File: src/rtl/pipe_io_pkg.sv
// pipe_io_pkg: shared constants and helpers for the pipe_io_ctrl I/O block.
//   - I/O window byte offsets (IN, OUT, STATUS, CTRL, IRQ_MASK)
//   - hex nibble to active-low 7-segment pattern {g,f,e,d,c,b,a}
//   - debounce counter width helper
package pipe_io_pkg;

    localparam logic [7:0] IN_BASE       = 8'h80;
    localparam logic [7:0] OUT_BASE      = 8'hC0;
    localparam logic [7:0] STATUS_ADDR   = 8'hF0;
    localparam logic [7:0] CTRL_ADDR     = 8'hF4;
    localparam logic [7:0] IRQ_MASK_ADDR = 8'hF8;

    localparam logic [6:0] SEG_ZERO  = 7'b1000000;
    localparam logic [6:0] SEG_BLANK = 7'b1111111;

    // Active-low segment pattern, bit 6 = g ... bit 0 = a.
    function automatic logic [6:0] hex_to_seg(input logic [3:0] nib);
        logic [6:0] pat;
        unique case (nib)
            4'h0: pat = 7'b1000000;
            4'h1: pat = 7'b1111001;
            4'h2: pat = 7'b0100100;
            4'h3: pat = 7'b0110000;
            4'h4: pat = 7'b0011001;
            4'h5: pat = 7'b0010010;
            4'h6: pat = 7'b0000010;
            4'h7: pat = 7'b1111000;
            4'h8: pat = 7'b0000000;
            4'h9: pat = 7'b0010000;
            4'hA: pat = 7'b0001000;
            4'hB: pat = 7'b0000011;
            4'hC: pat = 7'b1000110;
            4'hD: pat = 7'b0100001;
            4'hE: pat = 7'b0000110;
            4'hF: pat = 7'b0001110;
        endcase
        return pat;
    endfunction

    // Counter must reach cycles-1; keep at least one bit for cycles == 1.
    function automatic int unsigned deb_cnt_w(input int unsigned cycles);
        return (cycles > 1) ? $clog2(cycles) : 1;
    endfunction

endpackage

File: src/rtl/pipe_io_debounce.sv
// pipe_io_debounce: one input port's 2-flop synchroniser plus debouncer.
// Ports:
//   i_clock, i_reset  clock, asynchronous active-high reset
//   i_raw             asynchronous switch input (IN_W bits)
//   o_value           debounced value
//   o_change          high in the cycle whose rising edge updates o_value
module pipe_io_debounce
    import pipe_io_pkg::*;
#(
    parameter int unsigned IN_W       = 4,
    parameter int unsigned DEB_CYCLES = 16
) (
    input  logic            i_clock,
    input  logic            i_reset,
    input  logic [IN_W-1:0] i_raw,
    output logic [IN_W-1:0] o_value,
    output logic            o_change
);

    localparam int unsigned       CNT_W    = deb_cnt_w(DEB_CYCLES);
    localparam logic [CNT_W-1:0]  CNT_LAST = CNT_W'(DEB_CYCLES - 1);

    logic [IN_W-1:0]  r_sync1;
    logic [IN_W-1:0]  r_sync2;
    logic [IN_W-1:0]  r_value;
    logic [CNT_W-1:0] r_cnt;
    logic             w_stable;
    logic             w_update;

    // r_sync2 is the candidate; r_sync1 is the sample that follows it, so a
    // mismatch restarts the count one edge earlier and the end-to-end latency
    // of a clean change is 2 + DEB_CYCLES edges.
    assign w_stable = (r_sync1 == r_sync2);
    assign w_update = w_stable && (r_cnt == CNT_LAST) && (r_sync2 != r_value);

    always_ff @(posedge i_clock or posedge i_reset) begin
        if (i_reset) begin
            r_sync1 <= '0;
            r_sync2 <= '0;
            r_value <= '0;
            r_cnt   <= '0;
        end else begin
            r_sync1 <= i_raw;
            r_sync2 <= r_sync1;
            if (!w_stable) begin
                r_cnt <= '0;
            end else if (r_cnt != CNT_LAST) begin
                r_cnt <= r_cnt + 1'b1;
            end
            if (w_update) begin
                r_value <= r_sync2;
            end
        end
    end

    assign o_value  = r_value;
    assign o_change = w_update;

endmodule

File: src/rtl/pipe_io_ctrl.sv
// pipe_io_ctrl: memory-mapped I/O controller for the CPU MEM stage.
// NUM_IN debounced input ports, NUM_OUT output registers shown on hex 7-seg
// digits, clear-on-read change STATUS, CTRL (display enable), registered reads.
// Optional interrupt logic is built when macro PIPE_IO_IRQ_EN is defined.
// Ports:
//   i_clock, i_reset          clock, asynchronous active-high reset
//   i_io_addr/we/re/wdata     bus request (addr bits [1:0] ignored)
//   o_io_rdata, o_io_rvalid   registered read data, one-cycle valid pulse
//   i_in_raw                  raw switch inputs, port i at [i*IN_W +: IN_W]
//   o_seg                     active-low {g..a} per digit, digit 0 = OUT_0[3:0]
//   o_irq                     interrupt request (0 without PIPE_IO_IRQ_EN)
module pipe_io_ctrl
    import pipe_io_pkg::*;
#(
    parameter int unsigned NUM_IN     = 4,
    parameter int unsigned IN_W       = 4,
    parameter int unsigned NUM_OUT    = 4,
    parameter int unsigned OUT_W      = 8,
    parameter int unsigned DEB_CYCLES = 16
) (
    input  logic                         i_clock,
    input  logic                         i_reset,
    input  logic [7:0]                   i_io_addr,
    input  logic                         i_io_we,
    input  logic                         i_io_re,
    input  logic [31:0]                  i_io_wdata,
    output logic [31:0]                  o_io_rdata,
    output logic                         o_io_rvalid,
    input  logic [NUM_IN*IN_W-1:0]       i_in_raw,
    output logic [NUM_OUT*(OUT_W/4)*7-1:0] o_seg,
    output logic                         o_irq
);

    localparam int unsigned DIG_PER_OUT = OUT_W / 4;
    localparam int unsigned NUM_DIG     = NUM_OUT * DIG_PER_OUT;
    localparam int unsigned SEG_W       = NUM_DIG * 7;
    localparam logic [SEG_W-1:0] SEG_RESET = {NUM_DIG{SEG_ZERO}};

    logic [NUM_IN-1:0][IN_W-1:0]   w_deb;
    logic [NUM_IN-1:0]             w_change;
    logic [NUM_OUT-1:0][OUT_W-1:0] r_out;
    logic [NUM_IN-1:0]             r_status;
    logic                          r_ctrl;
    logic [31:0]                   r_rdata;
    logic                          r_rvalid;
    logic [SEG_W-1:0]              r_seg;
    logic [SEG_W-1:0]              w_seg_next;
    logic [31:0]                   w_rd_data;

    // Address decode on word offsets.
    logic [3:0] w_idx;
    logic       w_in_sel;
    logic       w_out_sel;
    logic       w_status_sel;
    logic       w_ctrl_sel;
    logic       w_mask_sel;
    logic       w_rd_status;

    assign w_idx        = i_io_addr[5:2];
    assign w_in_sel     = (i_io_addr[7:6] == IN_BASE[7:6]);
    assign w_out_sel    = (i_io_addr[7:6] == OUT_BASE[7:6]) &&
                          (i_io_addr[7:4] != STATUS_ADDR[7:4]);
    assign w_status_sel = (i_io_addr[7:2] == STATUS_ADDR[7:2]);
    assign w_ctrl_sel   = (i_io_addr[7:2] == CTRL_ADDR[7:2]);
    assign w_mask_sel   = (i_io_addr[7:2] == IRQ_MASK_ADDR[7:2]);
    assign w_rd_status  = i_io_re && w_status_sel;

    for (genvar gi = 0; gi < NUM_IN; gi++) begin : g_deb
        pipe_io_debounce #(
            .IN_W       (IN_W),
            .DEB_CYCLES (DEB_CYCLES)
        ) u_deb (
            .i_clock  (i_clock),
            .i_reset  (i_reset),
            .i_raw    (i_in_raw[gi*IN_W +: IN_W]),
            .o_value  (w_deb[gi]),
            .o_change (w_change[gi])
        );
    end

`ifdef PIPE_IO_IRQ_EN
    logic [NUM_IN-1:0] r_irq_mask;
    logic              r_irq;
`endif

    // Read mux; unmapped and out-of-range indices return zero.
    always_comb begin
        w_rd_data = '0;
        if (w_in_sel) begin
            for (int i = 0; i < NUM_IN; i++) begin
                if (w_idx == 4'(i)) w_rd_data[IN_W-1:0] = w_deb[i];
            end
        end else if (w_out_sel) begin
            for (int j = 0; j < NUM_OUT; j++) begin
                if (w_idx == 4'(j)) w_rd_data[OUT_W-1:0] = r_out[j];
            end
        end else if (w_status_sel) begin
            w_rd_data[NUM_IN-1:0] = r_status;
        end else if (w_ctrl_sel) begin
            w_rd_data[0] = r_ctrl;
        end
`ifdef PIPE_IO_IRQ_EN
        else if (w_mask_sel) begin
            w_rd_data[NUM_IN-1:0] = r_irq_mask;
        end
`endif
    end

    always_ff @(posedge i_clock or posedge i_reset) begin
        if (i_reset) begin
            r_out    <= '0;
            r_status <= '0;
            r_ctrl   <= 1'b1;
            r_rdata  <= '0;
            r_rvalid <= 1'b0;
        end else begin
            r_rvalid <= i_io_re;
            if (i_io_re) r_rdata <= w_rd_data;
            // Clear exactly what this read returned; a change landing on the
            // same edge still sets its bit.
            if (w_rd_status) r_status <= w_change;
            else             r_status <= r_status | w_change;
            if (i_io_we) begin
                if (w_out_sel) begin
                    for (int j = 0; j < NUM_OUT; j++) begin
                        if (w_idx == 4'(j)) r_out[j] <= i_io_wdata[OUT_W-1:0];
                    end
                end
                if (w_ctrl_sel) r_ctrl <= i_io_wdata[0];
            end
        end
    end

    always_comb begin
        w_seg_next = '1;
        if (r_ctrl) begin
            for (int j = 0; j < NUM_OUT; j++) begin
                for (int d = 0; d < DIG_PER_OUT; d++) begin
                    w_seg_next[(j*DIG_PER_OUT + d)*7 +: 7] = hex_to_seg(r_out[j][d*4 +: 4]);
                end
            end
        end
    end

    always_ff @(posedge i_clock or posedge i_reset) begin
        if (i_reset) r_seg <= SEG_RESET;
        else         r_seg <= w_seg_next;
    end

`ifdef PIPE_IO_IRQ_EN
    always_ff @(posedge i_clock or posedge i_reset) begin
        if (i_reset) begin
            r_irq_mask <= '0;
            r_irq      <= 1'b0;
        end else begin
            if (i_io_we && w_mask_sel) r_irq_mask <= i_io_wdata[NUM_IN-1:0];
            r_irq <= |(r_status & r_irq_mask);
        end
    end
    assign o_irq = r_irq;
`else
    assign o_irq = 1'b0;
`endif

    // Bits of the bus that carry no information here.
    logic w_unused;
    assign w_unused = ^{i_io_addr[1:0], i_io_wdata, w_mask_sel};

    assign o_io_rdata  = r_rdata;
    assign o_io_rvalid = r_rvalid;
    assign o_seg       = r_seg;

endmodule

File: config.mk
export PLATFORM = asap7
export DESIGN_NAME = pipe_io_ctrl
export DESIGN_NICKNAME = d
export VERILOG_FILES = /design/src/rtl/pipe_io_pkg.sv /design/src/rtl/pipe_io_debounce.sv /design/src/rtl/pipe_io_ctrl.sv
export SDC_FILE = /design/constraint.sdc
export NUM_CORES = 1
export LEC_CHECK = 0
export BUFFER_PORTS_ARGS = -buffer_cell BUFx4_ASAP7_75t_R
export CORE_MARGIN = 1
export CORE_UTILIZATION = 40
export CORNER = BC
export CTS_BUF_LIST = BUFx4_ASAP7_75t_R
export DETAILED_ROUTE_END_ITERATION = 12
export GPL_ROUTABILITY_DRIVEN = 0
export GPL_TIMING_DRIVEN = 1
export PLACE_DENSITY_LB_ADDON = 0.15
export SYNTH_ARGS = -nofsm -noshare
export SYNTH_HDL_FRONTEND = slang
export SYNTH_SLANG_ARGS = --single-unit
File: constraint.sdc
# times in ps, capacitances in fF
create_clock -name i_clock -period 1660 [get_ports i_clock]
set_clock_uncertainty 20 [all_clocks]
set_input_delay 332 -clock i_clock [delete_from_list [all_inputs] [get_ports i_clock]]
set_output_delay 332 -clock i_clock [all_outputs]
set_load 0.5 [all_outputs]
* Yosys cells after proc, flatten, opt, wreduce, memory -nomap -nowiden
Memories as Yosys holds them, arrays and structs flattened.
Index checks and enable logic that the tools add are counted.
** Storage, ports and cells
- Bits in registers :: 166
- ROM bits :: 896
- Bits of input ports :: 60
- Output and inout bits :: 90
- Word-level logic and storage cells :: 107
- Memories kept :: 8
** Memories
- (no name shown) :: depth 16, bits a word 7, rd ports 1, clocked after memory_dff 0, wr ports 0, RTL line pipe_io_pkg.sv:19 : unique case (nib)
- (no name shown) :: depth 16, bits a word 7, rd ports 1, clocked after memory_dff 0, wr ports 0, RTL line pipe_io_pkg.sv:19
- (no name shown) :: depth 16, bits a word 7, rd ports 1, clocked after memory_dff 0, wr ports 0, RTL line pipe_io_pkg.sv:19
- (no name shown) :: depth 16, bits a word 7, rd ports 1, clocked after memory_dff 0, wr ports 0, RTL line pipe_io_pkg.sv:19
- (no name shown) :: depth 16, bits a word 7, rd ports 1, clocked after memory_dff 0, wr ports 0, RTL line pipe_io_pkg.sv:19
- (no name shown) :: depth 16, bits a word 7, rd ports 1, clocked after memory_dff 0, wr ports 0, RTL line pipe_io_pkg.sv:19
- 2 more memories
** Operators by class
- Add/subtract/negate cells :: 4
- Eq/ne operators :: 28
- Mux-type cells :: 25
- Bitwise operators :: 1
- Reductions and logical operators :: 16
** Operator list (number)
- $mux 4 :: 17
- $mux 56 :: 1
- $mux 8 :: 4
- $ne 4x4->1 const B :: 5
- $add 4x1->4 const B :: 4
- $eq 4x4->1 :: 4
- $eq 4x4->1 const B :: 4
- $ne 4x4->1 :: 4
- $eq 6x6->1 const B :: 2
- $reduce_and 3->1 :: 4
- $logic_and 1x1->1 :: 10
- $eq 4x2->1 const B :: 2
- $ne 2x2->1 const B :: 4
- $eq 2x2->1 const B :: 2
- $eq 4x1->1 const B :: 1
- $logic_not 4->1 :: 1
- $or 4x4->4 :: 1
- $mux 3 :: 1
- $mux 1 :: 2
- $reduce_and 2->1 :: 1

* Longest topological paths before layout
Gate-level depths: netlist of the first run.
- Depth after elaboration :: 7
- Gate-level depth with buffers :: 8
- Depth with buffers taken out :: 5

* Modules after synthesis
Synthesis of the first run repeated with hierarchy kept, for this count alone.
** Unflattened totals
- Cell total of the unflattened synthesis :: 924
- Area, all modules :: 132.926 µm²
** Modules (own cells, without submodules)
- pipe_io_ctrl :: instances 1, cells each 676, area each 90.513 µm², seq. area each 38.666 µm²
- pipe_io_debounce at g_deb[1].u_deb ... :: instances 3, cells each 62, area each 10.600 µm², seq. area each 6.065 µm²
- pipe_io_debounce at g_deb[0].u_deb :: instances 1, cells each 62, area each 10.614 µm², seq. area each 6.065 µm²

* Worst setup path after synthesis of the first run
OpenSTA, ideal clock, no wires.
- Path kind :: input -> register
- Start :: input i_io_addr[4]
- End :: register r_out[8] (netlist bit)
- Library setup time :: 14.6 ps
- Data arrival time :: 454.4 ps
- Required time :: 1625.4 ps
- Path slack :: 1170.9 ps
- Cell stages on the path :: 8
- Path buffers :: 3
- Cell sequence :: BUFx6f -> NAND2x2 -> AND4x1 -> BUFx6f -> NAND3x2 -> BUFx12f -> NAND2x1 -> OA21x2
** On the way
- Word-level cells in the longest chain between the ends :: 3
- Elaborated cells on any way between the ends :: 4
- Classes of those cells :: eq/ne (2); reduce/logical (2)
** Ends and longest elaborated chain
- start, declared :: RTL line pipe_io_ctrl.sv:23 : input logic [7:0] i_io_addr,
- $ne 4x4->1 :: RTL line pipe_io_ctrl.sv:62 : (i_io_addr[7:4] != STATUS_ADDR[7:4]);
- $logic_and 1x1->1 :: RTL line pipe_io_ctrl.sv:61 : assign w_out_sel = (i_io_addr[7:6] == OUT_BASE[7:6]) &&
- $reduce_and 3->1 (no line) (*)
- end signal, assigned by index :: RTL line pipe_io_ctrl.sv:126 : if (w_idx == 4'(j)) r_out[j] <= i_io_wdata[OUT_W-1:0];
- end, declared :: RTL line pipe_io_ctrl.sv:41 : logic [NUM_OUT-1:0][OUT_W-1:0] r_out;
Mark *: on every way between the ends. The rest lies on a longest branch, timed or not.
A chain may end at the register's enable or synchronous reset.

* Worst setup path in the final report of the first run
- Start :: input i_io_addr[5]
- End :: register r_out[12] (netlist bit)
The elaborated chain is that of the path after synthesis.

==> metrics.md, run 1 <==
| Metric | Value |
|---|---|
| Post-CTS Repair Setup Buffers | `0` |
| Sequential element share of the synthesized area | `49.1%` |
| H-tree Lvls | `4` |
| First-pass GRT wire length | `3740 µm` |
| Cell area after layout | `148 µm²` |
| Hold path depth | `1` |
| Setup TNS | `0 ps` |
| Worst-Skew Late Latency | `58 ps` |
| Longest Clk Path Bufs | `2` |
| Prevailing post-synth register cell | `DFFASRHQNx1` |
| Placed inst area | `144 µm²` |
| Final WS setup | `1142 ps` |
| R2R Path End | `o_io_rdata[0]` |
| Critical path arrival | `539 ps` |
| Clk sinks | `166` |
| Async set-reset flop share out of synthesis | `100%` |
| Place WS | `1089 ps` |
| Worst Setup End Kind | `flop` |
| Cell row count | `66` |
| PwrDens | `2490 nW/µm²` |
| VDD IR max | `0.645 mV` |
| Worst-Margin Slew | `270 ps` |
| Final worst path period need | `518 ps` |
| CP required | `1681 ps` |
| Synth Area per Inst | `0.145 µm²` |
| Most numerous cell in the Yosys netlist | `DFFASRHQNx1` |
| HP Class | `flop to flop` |
| Post-cts sizing count | `0` |
| Critical-path maximum fanout | `28` |
| CTS Buf Count | `17` |
| Worst hold start | `g_deb[1].u_deb.r_sync1[2]` |
| All-layer global routing usage | `7.47%` |
| Drt first pass iters | `4` |
| Status | `finished clean` |
| NumNets Final | `1175` |
| Max_cap viols | `0` |
| Residual DRC count | `0` |
| Number of global-route vias before repair | `7480` |
| Final Hold Fails | `0` |
| Slew Limit Fails | `0` |
| Setup violators final | `0` |
| Mapped cell area | `128 µm²` |
| Hold EP | `g_deb[1].u_deb.r_sync2[2]` |
| DR WL/cell | `1.90 µm` |
| Most area-consuming cells after synthesis | `DFFASRHQNx1 49%, INVx1 5.4%, AO21x1 5.3%` |
| Root Driver | `BUFx4` |
| Layout cell share with drive strength beyond 1 | `27.0%` |
| Hold bufs inserted after CTS | `0` |
| Via count | `8297` |
| Routed Antenna Nets | `0` |
| Share of the synthesized area in the top cell type | `49.1%` |
| DR vias/cell | `6.58` |
| TritonCTS clock tree | `built` |
| DIE HEIGHT | `19.9 µm` |
| CP Class | `primary input to flop` |
| Register bit count reported by yosys | `166` |
| R2R Path Start | `r_ctrl` |
| Hold WS | `14.4 ps` |
| Fin crit share | `31.2%` |
| I/O Buffers | `98` |
| Most instantiated cells after synthesis | `166 x DFFASRHQNx1, 158 x INVx1, 78 x AO21x1` |
| Layout area overhead | `15.2%` |
| Unrepaired setup endpoints after global routing | `false` |
| Global route total overflow | `0` |
| Io pins | `150` |
| HPWL Detailed | `1740 µm` |
| Final core utilization | `46.4%` |
| Starting Density | `40.3%` |
| Number of inserted diodes | `0` |
| Leakage | `73.7 nW` |
| Netlist cell types | `35` |
| CP startpoint kind | `primary input` |
| Syn Inst Count | `886` |
| Routed WL | `2390 µm` |
| Reg clk slew, reported paths | `20 ps` |
| Die area | `396 µm²` |
| Largest net degree at the start of global routing | `103` |
| CORE AREA | `319 µm²` |
| Reg2Reg Depth | `5` |
| Reg2Reg Setup Slack | `1318 ps` |
| Synth warn | `1` |
| Iter 0 DRT Violations | `321` |
| Relative slew slack | `15.7%` |
| Dominant cell type by area after synthesis | `DFFASRHQNx1` |
| Filler instances | `1718` |
| F_max | `1.93 GHz` |
| Die width | `19.9 µm` |
worst max-delay path: stages:
cell and delay, ps:
BUFx4 21, NAND2x2 8, AND4x1 68, NAND3x2 73, OA21x2 27
worst max-delay path by stage:
stage	cells after the start	start	endpoint	slack [ps]
after CTS	5	i_io_addr[5]	r_out[13]	1149
after detailed placement	5	i_io_addr[5]	r_out[13]	1089
after floorplan	1	i_reset	o_seg[13]	868
final	5	i_io_addr[5]	r_out[12]	1142
after global placement	5	i_io_addr[4]	r_out[13]	1088
after global routing	5	i_io_addr[4]	r_out[13]	1138
layout by cell type, fill, tap and decap left out, types with 3 or more instances in the layout:
cell type,synthesis,routed
AND2x2,44,44
AND3x1,27,27
AND4x1,10,10
AO21x1,78,78
AO221x1,42,42
AO32x1,4,4
AOI21x1,4,4
BUFx4,0,117
DFFASRHQNx1,166,166
INVx1,158,157
INVx3,0,3
INVx4,0,5
INVx5,0,3
MAJx2,4,4
NAND2x1,45,45
NAND3x1,5,5
NOR2x1,28,28
OA211x2,8,8
OA21x2,60,60
OA222x2,13,13
OAI21x1,14,14
OAI22x1,4,4
OR3x1,37,37
OR4x1,9,9
TIEHIx1,1,166
TIELOx1,1,25
XNOR2x2,20,20
XOR2x2,20,20
kinds of logic after synthesis:
family,after synthesis,synth area share [%]
compound gates,228,19.9
xor+xnor,40,5.00
fa+ha+maj,4,0.409
buf+inv,237,10.4
flops,166,49.1
other cells,2,0.0682
simple gates,209,15.1
report_power, final:
group,internal [mW],switching [mW]
Clock,0.0325,0.0571
Sequential,0.142,0.0248
Combinational,0.0685,0.0436
Total,0.243,0.126
final cells by class:
cell class | count | area, µm² | area share (%)
Clock inverter | 13 | 1.59 | 1.08
Clock buffer | 19 | 1.94 | 1.31
Tap cell | 132 | 3.85 | 2.61
Tie cell | 191 | 8.35 | 5.66
Timing Repair Buffer | 99 | 10.1 | 6.87
Sequential cell | 166 | 62.9 | 42.6
Multi-Input combinational cell | 481 | 51.9 | 35.1
Inverter | 159 | 7.00 | 4.74
sequential cells by signal, summed over array words and instances (netlist names), 4 cells and up:
signal / cells
o_seg: 56
r_out: 32
g_deb.u_deb.o_value: 16
g_deb.u_deb.r_cnt: 16
g_deb.u_deb.r_sync1: 16
g_deb.u_deb.r_sync2: 16
o_io_rdata: 8
r_status: 4
routing by layer:
layer | wire [µm] | global-route usage (%)
M6 | 0 | 0
M5 | 91 | 2.17
M2 | 913 | 16.9
M4 | 185 | 2.24
M7 | 0 | 0
M3 | 1200 | 15.2
through the flow:
stage	power, mW	cells
after CTS	0.371	1260
after global routing	0.382	1260
after floorplan	0.255	1075
after global placement	0.282	1228
after detailed placement	0.283	1228
final	0.368	1260
Power figures use the tool's default switching activity.
==> run 2: changes to the inputs <==
--- a/config.mk
+++ b/config.mk
@@ -5,6 +5,7 @@
 export SDC_FILE = /design/constraint.sdc
 export NUM_CORES = 1
 export LEC_CHECK = 0
+export ABC_AREA = 1
 export BUFFER_PORTS_ARGS = -buffer_cell BUFx4_ASAP7_75t_R
 export CORE_MARGIN = 1
 export CORE_UTILIZATION = 40
==> constraint.sdc (replaced) <==
# times in ps, capacitances in fF
create_clock -name i_clock -period 470 [get_ports i_clock]
set_clock_uncertainty 20 [all_clocks]
set_input_delay 94 -clock i_clock [delete_from_list [all_inputs] [get_ports i_clock]]
set_output_delay 94 -clock i_clock [all_outputs]
set_load 0.5 [all_outputs]
==> run 2 against run 1 <==
Setup slack lost 920 ps. Register-to-register slack lost 1100 ps. Cell area grew 2.5%. Via count shrank 2.5%. Critical path depth shrank 3. Global-route usage shrank 0.17 points. Critical path type is now flop to primary output. Largest cell class unchanged. Highest routed layer unchanged.
==> metrics.md, run 2 <==
| Metric | Value |
|---|---|
| Status | `finished clean` |
| Sequential element share of the synthesized area | `48.8%` |
| TritonCTS clock tree | `built` |
| F_max | `3.99 GHz` |
| Async set-reset flop share out of synthesis | `100%` |
| Worst-Margin Slew | `149 ps` |
| Mapped cell area | `129 µm²` |
| All-layer global routing usage | `7.29%` |
| Syn Inst Count | `908` |
| Reg2Reg Setup Slack | `262 ps` |
| Critical path arrival | `136 ps` |
| Synth Area per Inst | `0.142 µm²` |
| Most area-consuming cells after synthesis | `DFFASRHQNx1 49%, NOR2x1 6.6%, INVx1 5.4%` |
| Reg clk slew, reported paths | `23 ps` |
| CP required | `356 ps` |
| Via count | `8089` |
| Hold bufs inserted after CTS | `0` |
| Setup violators final | `0` |
| CTS Buf Count | `17` |
| Number of global-route vias before repair | `7641` |
| Hold EP | `g_deb[3].u_deb.r_sync2[0]` |
| Cells after DPL | `1280` |
| Io pins | `150` |
| M2 Routed Length | `866 µm` |
| Root Driver | `BUFx4` |
| Netlist cell types | `34` |
| Largest net degree at the start of global routing | `53` |
| Hold path depth | `1` |
| Unrepaired setup endpoints after global routing | `false` |
| Number of inserted diodes | `0` |
| CP Class | `flop to primary output` |
| DR WL/cell | `1.75 µm` |
| Iter 0 DRT Violations | `151` |
| Final worst path period need | `250 ps` |
| Routed Antenna Nets | `0` |
| Layout area overhead | `17.4%` |
| NumNets Final | `1227` |
| Slew Limit Fails | `0` |
| Worst hold start | `g_deb[3].u_deb.r_sync1[0]` |
| HPWL Detailed | `1760 µm` |
| Highest-count cells in the layout ignoring fill and taps | `166 x DFFASRHQNx1, 166 x TIEHIx1, 158 x INVx1` |
| I/O Buffers | `98` |
| Final Hold Fails | `0` |
| Synth warn | `1` |
| Clk sinks | `166` |
| R2R Path End | `g_deb[1].u_deb.o_value[2]` |
| Worst-Skew Late Latency | `59 ps` |
| Setup TNS | `0 ps` |
| HP Class | `flop to flop` |
| Max reg flops | `56` |
| DR vias/cell | `6.17` |
| Cell row count | `66` |
| Post-CTS Repair Setup Buffers | `0` |
| Share of the synthesized area in the top cell type | `48.8%` |
| Post-Layout Cell Count | `1312` |
| Relative slew slack | `53.4%` |
| Starting Density | `40.4%` |
| Most numerous cell in the Yosys netlist | `DFFASRHQNx1` |
| VDD IR max | `2.12 mV` |
| Most instantiated cells after synthesis | `166 x DFFASRHQNx1, 159 x INVx1, 97 x NOR2x1` |
| CP startpoint kind | `flop` |
| Filler instances | `1743` |
| Routed WL | `2300 µm` |
| Residual DRC count | `0` |
| Longest Clk Path Bufs | `2` |
| Layout cell share with drive strength beyond 1 | `24.4%` |
| Critical-path maximum fanout | `2` |
| First-pass GRT wire length | `3770 µm` |
| Wire length on M3 | `1210 µm` |
| PwrDens | `8310 nW/µm²` |
| Leakage | `72.2 nW` |
| Worst Setup End Kind | `primary output` |
| Max_cap viols | `0` |
| Die area | `398 µm²` |
| Fin crit share | `53.3%` |
| Reg2Reg Depth | `6` |
| Prevailing post-synth register cell | `DFFASRHQNx1` |
| Detail Route M4 WL | `144 µm` |
| Drt first pass iters | `3` |
| Die width | `20.0 µm` |
| Register bit count reported by yosys | `166` |
| Post-cts sizing count | `0` |
| CORE AREA | `319 µm²` |
| Global route total overflow | `0` |
| H-tree Lvls | `4` |
| Pwr Total | `1.26 mW` |
| DIE HEIGHT | `20.0 µm` |
| Dominant cell type by area after synthesis | `DFFASRHQNx1` |
| R2R Path Start | `g_deb[1].u_deb.r_sync2[3]` |
run 2: cell families after synthesis:
family          Yosys count  synth area share [%]
simple gates            247                  17.8
buf+inv                 217                  8.97
compound gates          239                  19.8
xor+xnor                 37                  4.60
flops                   166                  48.8
other cells               2                0.0678
run 2: worst max-delay path by stage:
stage / from / end / slack [ps] / cells after the start
after floorplan: i_reset / o_seg[13] / 133 / 1
after global placement: i_io_addr[4] / r_out[24] / 189 / 6
after detailed placement: i_io_addr[4] / r_out[24] / 189 / 6
after CTS: o_io_rdata[0] / o_io_rdata[0] / 217 / 2
after global routing: o_io_rdata[0] / o_io_rdata[0] / 209 / 2
final: o_io_rdata[0] / o_io_rdata[0] / 220 / 2
run 2: per-layer routing:
layer  vias to the layer above  global-route usage, %  part of all wire, %
M1                        3189                      -                    -
M2                        4527                   15.7                   38
M3                         282                   15.4                   53
M7                           -                      0                    0
M6                           0                      0                    0
M4                          91                   2.39                  6.3
M5                           0                   2.09                  3.4
run 2: cell type report:
type | instances | area, µm² | area share [%]
flip-flops and latches | 166 | 62.9 | 41.6
inverters | 164 | 7.45 | 4.92
multi-input cells | 523 | 54.4 | 35.9
tie cells | 191 | 8.35 | 5.52
well taps | 132 | 3.85 | 2.54
clock buffers | 20 | 2.04 | 1.35
clock inverters | 12 | 1.78 | 1.17
repair buffers | 104 | 10.6 | 6.99
run 2: per-stage QoR:
stage | utilization, % | setup WS, ps | hold slack [ps] | instance area, µm²
2_1_floorplan | - | 133 | 15.4 | 137
3_3_place_gp | 46.2 | 189 | 16.2 | 148
3_5_place_dp | 46.2 | 189 | 16.7 | 148
4_1_cts | 47.4 | 217 | 12.4 | 151
5_1_grt | 47.4 | 209 | 10.0 | 151
6_report | 47.4 | 220 | 13.0 | 151
run 2: power breakdown:
part / internal (mW) / switching, mW
combinational: 0.218 / 0.172
sequential: 0.493 / 0.0496
clock: 0.120 / 0.207
total: 0.831 / 0.428
run 2: critical path, stage by stage (launching register included):
cell and delay (ps):
DFFASRHQNx1 47, INVx1 12, BUFx4 19
